`src/rtl/nt_node_pkg.sv`:
```
// Shared defaults, lane type and saturating-increment helper for the Nt-node lane array.
package nt_node_pkg;

   localparam int unsigned WIDTH_DEF  = 8;
   localparam int unsigned CNT_W_DEF  = 8;
   localparam int unsigned THRESH_DEF = 16;

   typedef logic [WIDTH_DEF-1:0] lane_t;

   // Increments cnt but never past max.
   function automatic logic [31:0] sat_inc(input logic [31:0] cnt, input logic [31:0] max);
      return (cnt >= max) ? max : cnt + 32'd1;
   endfunction

endpackage

```
`src/rtl/nt_node_lane_array_if.sv`:
```
// Stimulus/result bundle of the Nt-node lane array; NT_NODE_PARITY_EN adds y_par and perr.
interface nt_node_lane_array_if #(
   parameter int unsigned WIDTH = 8,
   parameter int unsigned CNT_W = 8
);
   logic             en;
   logic             in_valid;
   logic [WIDTH-1:0] a;
   logic [WIDTH-1:0] b;
   logic [WIDTH-1:0] c;
   logic             clr;
   logic             out_valid;
   logic [WIDTH-1:0] y;
   logic [CNT_W-1:0] evt_cnt;
   logic             trig;
`ifdef NT_NODE_PARITY_EN
   logic             y_par;
   logic             perr;
`endif

   modport master (
      output en, in_valid, a, b, c, clr,
      input  out_valid, y, evt_cnt, trig
`ifdef NT_NODE_PARITY_EN
      , input y_par, perr
`endif
   );

   modport slave (
      input  en, in_valid, a, b, c, clr,
      output out_valid, y, evt_cnt, trig
`ifdef NT_NODE_PARITY_EN
      , output y_par, perr
`endif
   );
endinterface

```
`src/rtl/nt_node_lane.sv`:
```
// Single-lane Nt-node datapath: o = NOR(b, a) OR c, all operands aligned to two stages.
module nt_node_lane (
   input  logic clk,
   input  logic rst_n,
   input  logic en,
   input  logic a,
   input  logic b,
   input  logic c,
   output logic o_d,
   output logic o_q
);
   logic a_q, b_q, c_q;

   assign o_d = ~(b_q | a_q) | c_q;

   always_ff @(posedge clk or negedge rst_n) begin
      if (!rst_n) begin
         a_q <= 1'b0;
         b_q <= 1'b0;
         c_q <= 1'b0;
         o_q <= 1'b0;
      end else if (en) begin
         a_q <= a;
         b_q <= b;
         c_q <= c;
         o_q <= o_d;
      end
   end
endmodule

```
`src/rtl/nt_node_lane_array.sv`:
```
// WIDTH-lane Nt-node array with valid pipeline and sticky rare-event trigger monitor.
// Optional macro NT_NODE_PARITY_EN adds registered output parity y_par and sticky perr.
module nt_node_lane_array
   import nt_node_pkg::*;
#(
   parameter int unsigned      WIDTH    = WIDTH_DEF,
   parameter int unsigned      CNT_W    = CNT_W_DEF,
   parameter int unsigned      THRESH   = THRESH_DEF,
   parameter logic [WIDTH-1:0] EVT_MASK = '1
) (
   input logic                 I1470_clk,
   input logic                 I1477_rst,
   nt_node_lane_array_if.slave bus
);
   localparam logic [31:0] CNT_MAX = 32'((64'd1 << CNT_W) - 64'd1);

   logic             v1, v2;
   logic [WIDTH-1:0] o_d, o_q, y;
   logic [CNT_W-1:0] evt_cnt_q;
   logic             trig_q;
   logic             evt;

   for (genvar i = 0; i < WIDTH; i++) begin : g_lane
      nt_node_lane u_lane (
         .clk   (I1470_clk),
         .rst_n (I1477_rst),
         .en    (bus.en),
         .a     (bus.a[i]),
         .b     (bus.b[i]),
         .c     (bus.c[i]),
         .o_d   (o_d[i]),
         .o_q   (o_q[i])
      );
   end

   // Inverted output stage: a cleared pipeline reads as all ones.
   assign y   = ~o_q;
   assign evt = v2 && bus.en && |(y & EVT_MASK);

   always_ff @(posedge I1470_clk or negedge I1477_rst) begin
      if (!I1477_rst) begin
         v1 <= 1'b0;
         v2 <= 1'b0;
      end else if (bus.en) begin
         v1 <= bus.in_valid;
         v2 <= v1;
      end
   end

   // clr outranks a same-cycle event and works even while stalled.
   always_ff @(posedge I1470_clk or negedge I1477_rst) begin
      if (!I1477_rst) begin
         evt_cnt_q <= '0;
         trig_q    <= 1'b0;
      end else if (bus.clr) begin
         evt_cnt_q <= '0;
         trig_q    <= 1'b0;
      end else begin
         if (evt) evt_cnt_q <= CNT_W'(sat_inc(32'(evt_cnt_q), CNT_MAX));
         if (evt_cnt_q >= CNT_W'(THRESH)) trig_q <= 1'b1;
      end
   end

   assign bus.y         = y;
   assign bus.out_valid = v2;
   assign bus.evt_cnt   = evt_cnt_q;
   assign bus.trig      = trig_q;

`ifdef NT_NODE_PARITY_EN
   logic y_par_q, perr_q;

   always_ff @(posedge I1470_clk or negedge I1477_rst) begin
      if (!I1477_rst) begin
         y_par_q <= 1'(WIDTH % 2);
         perr_q  <= 1'b0;
      end else begin
         if (bus.en) y_par_q <= ^(~o_d);
         if (bus.clr) perr_q <= 1'b0;
         else if (v2 && ((^y) != y_par_q)) perr_q <= 1'b1;
      end
   end

   assign bus.y_par = y_par_q;
   assign bus.perr  = perr_q;
`endif
endmodule

```
`src/flat_wrapper.sv`:
```
// flat-port wrapper written by rule: the top's interface ports become plain ports
module nt_node_lane_array_flat import nt_node_pkg::*;
#(
   parameter int unsigned      WIDTH    = WIDTH_DEF,
   parameter int unsigned      CNT_W    = CNT_W_DEF,
   parameter int unsigned      THRESH   = THRESH_DEF,
   parameter logic [WIDTH-1:0] EVT_MASK = '1
)
  (I1470_clk, I1477_rst, bus_en, bus_in_valid, bus_a, bus_b, bus_c, bus_clr, bus_out_valid, bus_y, bus_evt_cnt, bus_trig);
  nt_node_lane_array_if #(.WIDTH(WIDTH), .CNT_W(CNT_W)) bus_i ();
  input logic I1470_clk;
  input logic I1477_rst;
  input wire logic [$bits(bus_i.en)-1:0] bus_en;
  input wire logic [$bits(bus_i.in_valid)-1:0] bus_in_valid;
  input wire logic [$bits(bus_i.a)-1:0] bus_a;
  input wire logic [$bits(bus_i.b)-1:0] bus_b;
  input wire logic [$bits(bus_i.c)-1:0] bus_c;
  input wire logic [$bits(bus_i.clr)-1:0] bus_clr;
  output wire logic [$bits(bus_i.out_valid)-1:0] bus_out_valid;
  output wire logic [$bits(bus_i.y)-1:0] bus_y;
  output wire logic [$bits(bus_i.evt_cnt)-1:0] bus_evt_cnt;
  output wire logic [$bits(bus_i.trig)-1:0] bus_trig;
  assign bus_i.en = bus_en;
  assign bus_i.in_valid = bus_in_valid;
  assign bus_i.a = bus_a;
  assign bus_i.b = bus_b;
  assign bus_i.c = bus_c;
  assign bus_i.clr = bus_clr;
  assign bus_out_valid = bus_i.out_valid;
  assign bus_y = bus_i.y;
  assign bus_evt_cnt = bus_i.evt_cnt;
  assign bus_trig = bus_i.trig;
  nt_node_lane_array #(.WIDTH(WIDTH), .CNT_W(CNT_W), .THRESH(THRESH), .EVT_MASK(EVT_MASK)) u_core (.I1470_clk(I1470_clk), .I1477_rst(I1477_rst), .bus(bus_i));
endmodule
```
`config.mk`:
```
export PLATFORM = ihp-sg13g2
export DESIGN_NAME = nt_node_lane_array_flat
export DESIGN_NICKNAME = d
export VERILOG_FILES = /design/src/rtl/nt_node_pkg.sv /design/src/rtl/nt_node_lane_array_if.sv /design/src/rtl/nt_node_lane.sv /design/src/rtl/nt_node_lane_array.sv /design/src/flat_wrapper.sv
export SDC_FILE = /design/constraint.sdc
export NUM_CORES = 1
export LEC_CHECK = 0
export ABC_CLOCK_PERIOD_IN_PS = 2460
export BUFFER_PORTS_ARGS = -buffer_cell sg13g2_buf_2
export CAP_MARGIN = 20
export CORE_MARGIN = 20
export CORE_UTILIZATION = 35
export DETAILED_ROUTE_END_ITERATION = 10
export SLEW_MARGIN = 15
export SYNTH_ARGS = -nofsm -noshare
export SYNTH_HDL_FRONTEND = slang
export SYNTH_SLANG_ARGS = --single-unit
```
`constraint.sdc`:
```
create_clock -name I1470_clk -period 2.46 [get_ports I1470_clk]
set_input_delay 0.492 -clock I1470_clk [delete_from_list [all_inputs] [get_ports I1470_clk]]
set_output_delay 0.492 -clock I1470_clk [all_outputs]
set_load 0.02 [all_outputs]
```
==> metrics.txt, run 1 <==
status=complete, no violations; endpoints failing setup=0; share of cells above drive strength 1=0.278; Setup WS post-layout=1230 ps; Die Ht=137 µm; Rows=24; RSZ-0062 raised after global routing=no; ANT nets after route=0; Synth top cells by count=dfrbpq_1 (43), mux2_1 (27), o21ai_1 (16); wire length on Metal4=18 µm; total die area=18700 µm²; Clock Tree Root=buf_4; WL per Instance=26.3 µm; Reg clk slew, reported paths=40 ps; I/O Pins=47; P&R area growth vs syn=18.5%; Warnings, synthesis=1; Max rail drop VDD=2.71 mV; CTS sink cnt=43; Routability Congestion=0.524; synthesis-stage register bit count=43; routed length on Metal2=2690 µm; most area-hungry cell type in the Yosys netlist=dfrbpq_1; CP cell instances=buf_2, nand2_1, a21oi_1, buf_1, nand3_1, a221oi_1; CP top delay family=compound AO/OA/AOI/OAI gates; syn nets=174; Hold Path Depth=2; Worst-Margin Slew=284 ps; via count=1212; Mapped Area=3290 µm²; CTS resizes=0; hold buffer count at cts=0; Worst path max stage delay=220 ps; Iter 0 DRT Violations=37; first-pass GRT wire length=8860 µm; WHS=316 ps; register area share after synthesis=0.641; Worst Path Arrival=1330 ps; ys flop type=dfrbpq_1; Rel. slew slack=0.887; Core Footprint=8750 µm²; Diodes inserted=0; Tmin final=1230 ps; Crit Path Class=input port to flip-flop; Yosys cell types=21; CP max FO=8; max-slew violations=0; via/cell ratio=5.72; Detailed Route WL=5570 µm; Post-route DRC=0; Die W=137 µm; Post-Route Setup TNS=0 ps; CTS max path bufs=2; # Post-CTS Setup Buffers=0; Final Hold Viols=0; dpl ws=992 ps; grt total ovfl=0; Initial Util=0.376; WL Metal3=2870 µm; FF-to-FF path depth=4; Synth Area per Inst=22.7 µm²; WP data required=2550 ps; top-count cell post-synth=dfrbpq_1; final net count=238; Syn Inst Count=145; Max-Cap Viols=0; initial antenna violation count=0; share of the synthesized area in the top cell type=0.641; drt pass-1 iters=4; CTS tree=built; Hold Path Class=flip-flop to flip-flop; Critical Path Source Type=input port; Cell Pwr Density=369 nW/µm²; worst path bufs/invs=2; vias in the first global route=1387; CP max stage cell=buf_1; DP Area=3740 µm²; Fillers=527; max-fanout violation count=0; # Taps=0; design area=3900 µm²; Pleak=322 nW; H-tree depth=3; Area contributors post-synth=dfrbpq_1 (64%), mux2_1 (15%), o21ai_1 (4.4%); Final period util=0.502; f_max=811 MHz; Total GRT Usage=0.0429; Skew-Pair Late Insertion Delay=230 ps; total CTS buffers=9; Final HPWL DP=4330 µm; pin count of the biggest net entering global routing=9; Levels on crit path=6; clk_skew=3.37 ps; CP endpoint kind=flip-flop; Final Util=0.445; IO Port Bufs=46
==> report_power, final <==
part | internal (W) | total (W) | switching (W)
clock network | 0.000140 | 0.000292 | 0.000152
logic | 0.0000603 | 0.000121 | 0.0000611
registers | 0.00100 | 0.00102 | 0.0000223
total | 0.00120 | 0.00144 | 0.000235
==> metal layers <==
layer	vias up	GRT usage	share of wire
Metal3	6	0.0806	0.51
Metal4	0	0	0.0032
Metal1	677	-	-
Metal5	-	0	0
Metal2	529	0.0918	0.48
==> worst paths after layout <==
kind,from,endpoint,slack (ps)
max,bus_en,u_core.bus.evt_cnt[4]$_DFFE_PN0P_,1230
min,u_core.bus.evt_cnt[2]$_DFFE_PN0P_,u_core.bus.evt_cnt[2]$_DFFE_PN0P_,320
max reg2reg,u_core.bus.evt_cnt[0]$_DFFE_PN0P_,u_core.bus.evt_cnt[5]$_DFFE_PN0P_,1290
min reg2reg,u_core.bus.evt_cnt[2]$_DFFE_PN0P_,u_core.bus.evt_cnt[2]$_DFFE_PN0P_,320
max in group asynchronous,I1477_rst,u_core.bus.trig$_DFFE_PN0P_,1500
min in group asynchronous,I1477_rst,u_core.g_lane[5].u_lane.o_q$_DFFE_PN0P_,460
==> through the flow <==
stage / cells / total power [W]
3_5_place_dp: 198 / 0.00116
3_3_place_gp: 198 / 0.00116
4_1_cts: 212 / 0.00145
6_report: 212 / 0.00144
5_1_grt: 212 / 0.00149
2_1_floorplan: 145 / 0.00110
==> worst register-to-register path, stage by stage, from the launching register on <==
cell	delay, ps
dfrbpq_1	250
and3_2	210
nand4_1	280
and4_2	200
nor3_1	100
==> state kept, by name, summed over array words and instances (netlist names) <==
name	cells
u_core.g_lane.u_lane.b_q	8
u_core.g_lane.u_lane.c_q	8
u_core.bus.out_valid	1
u_core.g_lane.u_lane.o_q	8
u_core.bus.trig	1
u_core.v1	1
u_core.g_lane.u_lane.a_q	8
u_core.bus.evt_cnt	8
==> cell families after synthesis <==
| family | share of synthesized area |
|---|---|
| AOI/OAI and AO/OA | 0.0723 |
| buffers and inverters | 0.0392 |
| and+or+nand+nor | 0.0988 |
| DFF | 0.641 |
| muxes | 0.149 |
==> cells in the final DEF, fill, tap and decap left out, drive strengths merged <==
cell    instances
nor2b           1
a221oi          2
nand2           1
nor2            9
and2            2
nor3            4
dfrbpq         43
and3            4
and4            5
nand3           3
nand4           2
o21ai          16
mux2           27
buf            69
nor4            1
a21oi           7
inv            16
==> final cells by class <==
| cell class | instances | area, µm² | share of cell area |
|---|---|---|---|
| sequential | 43 | 2110 | 0.541 |
| multi-input combinational | 84 | 1050 | 0.270 |
| timing repair buffer | 60 | 519 | 0.133 |
| clock buffer | 9 | 131 | 0.0335 |
| inverter | 11 | 59.9 | 0.0154 |
| clock inverter | 5 | 27.2 | 0.00699 |
No activity file was read; power rests on OpenSTA's default activity.
==> run 2, diff against run 1 <==
ABC_AREA = 1   (was not set)
ABC_CLOCK_PERIOD_IN_PS = 1200   (was 2460)
clock period = 1.2 ns   (was 2.46 ns; I/O delays follow)
==> run 2 against run 1 <==
Against the previous run: synthesized area rose by 4.0%; final area rose by 5.5%; largest cell class unchanged; utilization fell by 0.31 points; largest power group unchanged; global-route usage rose by 0.31 points; hold slack got worse by 160 ps; highest routed layer unchanged.
==> metrics.txt, run 2 <==
f_max=979 MHz; Warnings, synthesis=1 (unchanged); grt total ovfl=0 (unchanged); Yosys cell types=18 (-14%); share of the synthesized area in the top cell type=0.616 (-0.0244); P&R area growth vs syn=20.2%; WL Metal3=2780 µm (-3.2%); Pleak=339 nW (+5.1%); top-count cell post-synth=nand2_1; CTS max path bufs=2 (unchanged); Die Ht=139 µm (+1.4%); CTS sink cnt=43 (unchanged); Final period util=0.852; Synth Area per Inst=17.1 µm² (-25%); Synth top cells by count=nand2_1 (48), dfrbpq_1 (43), inv_1 (31); clk_skew=6.14 ps (+2.77 ps); max-fanout violation count=0 (unchanged); Rel. slew slack=0.905 (+0.0182); register area share after synthesis=0.616 (-0.0244); Die W=139 µm (+1.4%); max-slew violations=0 (unchanged); share of cells above drive strength 1=0.210 (-0.0682); Initial Util=0.368 (-0.00801); endpoints failing setup=0 (unchanged); CP cell instances=nand3_1, nor3_2, nand4_1, buf_1, nand2_1, nand2_1, nand2_1; Final Hold Viols=0 (unchanged); final net count=302 (+27%); Max-Cap Viols=0 (unchanged); ANT nets after route=0 (unchanged); via/cell ratio=5.19 (-9.2%); total die area=19300 µm² (+2.8%); status=complete, no violations; routed length on Metal2=3390 µm (+26%); Final HPWL DP=5000 µm (+15%); CP endpoint kind=flip-flop; synthesis-stage register bit count=43 (unchanged); Post-route DRC=0 (unchanged); Critical Path Source Type=flip-flop; RSZ-0062 raised after global routing=no; CTS tree=built; Rows=25 (+4.2%); Max rail drop VDD=14.9 mV (+450%); most area-hungry cell type in the Yosys netlist=dfrbpq_1; Post-Route Setup TNS=0 ps (unchanged); CP max FO=6 (-2); syn nets=229 (+32%); most common cell after layout, fill and taps aside=nand2_1; DP Area=3950 µm² (+5.7%); dpl ws=75.9 ps (-916 ps); Tot Pwr=0.00295 W (+100%); Iter 0 DRT Violations=31 (-16%); Detailed Route WL=6190 µm (+11%); Tmin final=1020 ps; Core Footprint=9300 µm² (+6.2%); commonest non-fill, non-tap cells in the layout=nand2_1 (48), buf_2 (47), dfrbpq_1 (43); drt pass-1 iters=4 (unchanged); Clock Tree Root=buf_4; via count=1432 (+18%); WL per Instance=22.4 µm (-15%); Final Util=0.442 (-0.00312); Worst Path Arrival=1130 ps (-200 ps); pin count of the biggest net entering global routing=9 (unchanged); I/O Pins=47 (unchanged); Skew-Pair Late Insertion Delay=230 ps (about the same); Diodes inserted=0 (unchanged); Syn Inst Count=200 (+38%); Worst path max stage delay=210 ps (about the same); Cell Pwr Density=717 nW/µm² (+94%); Hold Path Class=input port to flip-flop; hold buffer count at cts=0 (unchanged); CP max stage cell=dfrbpq_1; IO Port Bufs=46 (unchanged); WP data required=1310 ps (-1240 ps); # Taps=0 (unchanged); Setup WS post-layout=178 ps (-1050 ps); ys flop type=dfrbpq_1; CTS resizes=0 (unchanged); total CTS buffers=9 (unchanged); Area contributors post-synth=dfrbpq_1 (62%), nand2_1 (10%), inv_1 (4.9%); H-tree depth=3 (unchanged); design area=4110 µm² (+5.5%); Routability Congestion=0.499 (-4.7%); most used cell, CP=nand2_1; initial antenna violation count=0 (unchanged); Total GRT Usage=0.0460 (+0.00308); first-pass GRT wire length=9710 µm (+9.7%); wire length on Metal4=13 µm (-28%); Crit Path Class=flip-flop to flip-flop; Reg clk slew, reported paths=40 ps (about the same); vias in the first global route=1525 (+9.9%); # Post-CTS Setup Buffers=0 (unchanged); Mapped Area=3420 µm² (+4.0%); Worst-Margin Slew=239 ps (-45.7 ps)
[run 2: cell types whose count changed in the layout (fill, tap and decap cells not counted), sizes merged, moves of 2 or more]
| cell | previous run | this run |
|---|---|---|
| nor2 | 9 | 13 |
| and2 | 2 | 0 |
| nand3 | 3 | 8 |
| inv | 16 | 37 |
| mux2 | 27 | 8 |
| nand2b | 0 | 2 |
| a21oi | 7 | 5 |
| a221oi | 2 | 0 |
| nand2 | 1 | 48 |
| a22oi | 0 | 8 |
| xnor2 | 0 | 4 |
| buf | 69 | 77 |
| and4 | 5 | 0 |
| and3 | 4 | 0 |
[run 2: report_power, final]
part / internal (W) / switching (W)
Sequential: 0.00204 / 0.0000269
Clock: 0.000288 / 0.000314
Combinational: 0.000114 / 0.000161
[run 2: cell type report]
class | count | area [µm²]
timing repair buffer | 68 | 579
inverter | 32 | 176
sequential | 43 | 2110
fill | 589 | 5190
clock buffer | 9 | 131
multi-input combinational | 119 | 1090
clock inverter | 5 | 27.2
[run 2: logic make-up after synthesis]
kind of cell,synth area share
AOI/OAI and AO/OA,0.0838
xor gates and xnor gates,0.0170
buffers and inverters,0.0648
DFF,0.616
muxes,0.0425
and+or+nand+nor,0.176
[run 2: path summary, 6_finish.rpt]
path | startpoint | slack [ps] | depth (start not counted) | end
max | u_core.bus.evt_cnt[2]$_DFFE_PN0P_ | 180 | 7 | u_core.bus.evt_cnt[2]$_DFFE_PN0P_
min | bus_clr | 160 | 2 | u_core.bus.evt_cnt[7]$_DFFE_PN0P_
max reg2reg | u_core.bus.evt_cnt[2]$_DFFE_PN0P_ | 180 | 7 | u_core.bus.evt_cnt[2]$_DFFE_PN0P_
min reg2reg | u_core.g_lane[3].u_lane.b_q$_DFFE_PN0P_ | 290 | 2 | u_core.g_lane[3].u_lane.b_q$_DFFE_PN0P_
max in group asynchronous | I1477_rst | 640 | 3 | u_core.g_lane[6].u_lane.o_q$_DFFE_PN0P_
min in group asynchronous | I1477_rst | 360 | 2 | u_core.bus.evt_cnt[3]$_DFFE_PN0P_
[run 2: per-layer routing]
metal / GRT usage / part of all wire / vias to the layer above
Metal4: 0 / 0.0021 / 0
Metal5: 0 / 0 / -
Metal1: - / - / 819
Metal3: 0.0742 / 0.45 / 4
Metal2: 0.115 / 0.55 / 609
[run 2: worst max-delay path: cells and delay by family (launching register included)]
kind / cells / cell delay [ps]
flip-flops: 1 / 210
AND/OR/NAND/NOR: 6 / 550
buffers and inverters: 1 / 150
[run 2: metrics by stage]
stage                     hold WS (ps)  std cells
after floorplan                    272        200
after global placement             282        262
after detailed placement           285        262
after CTS                          147        276
after global routing               141        276
final                              156        276
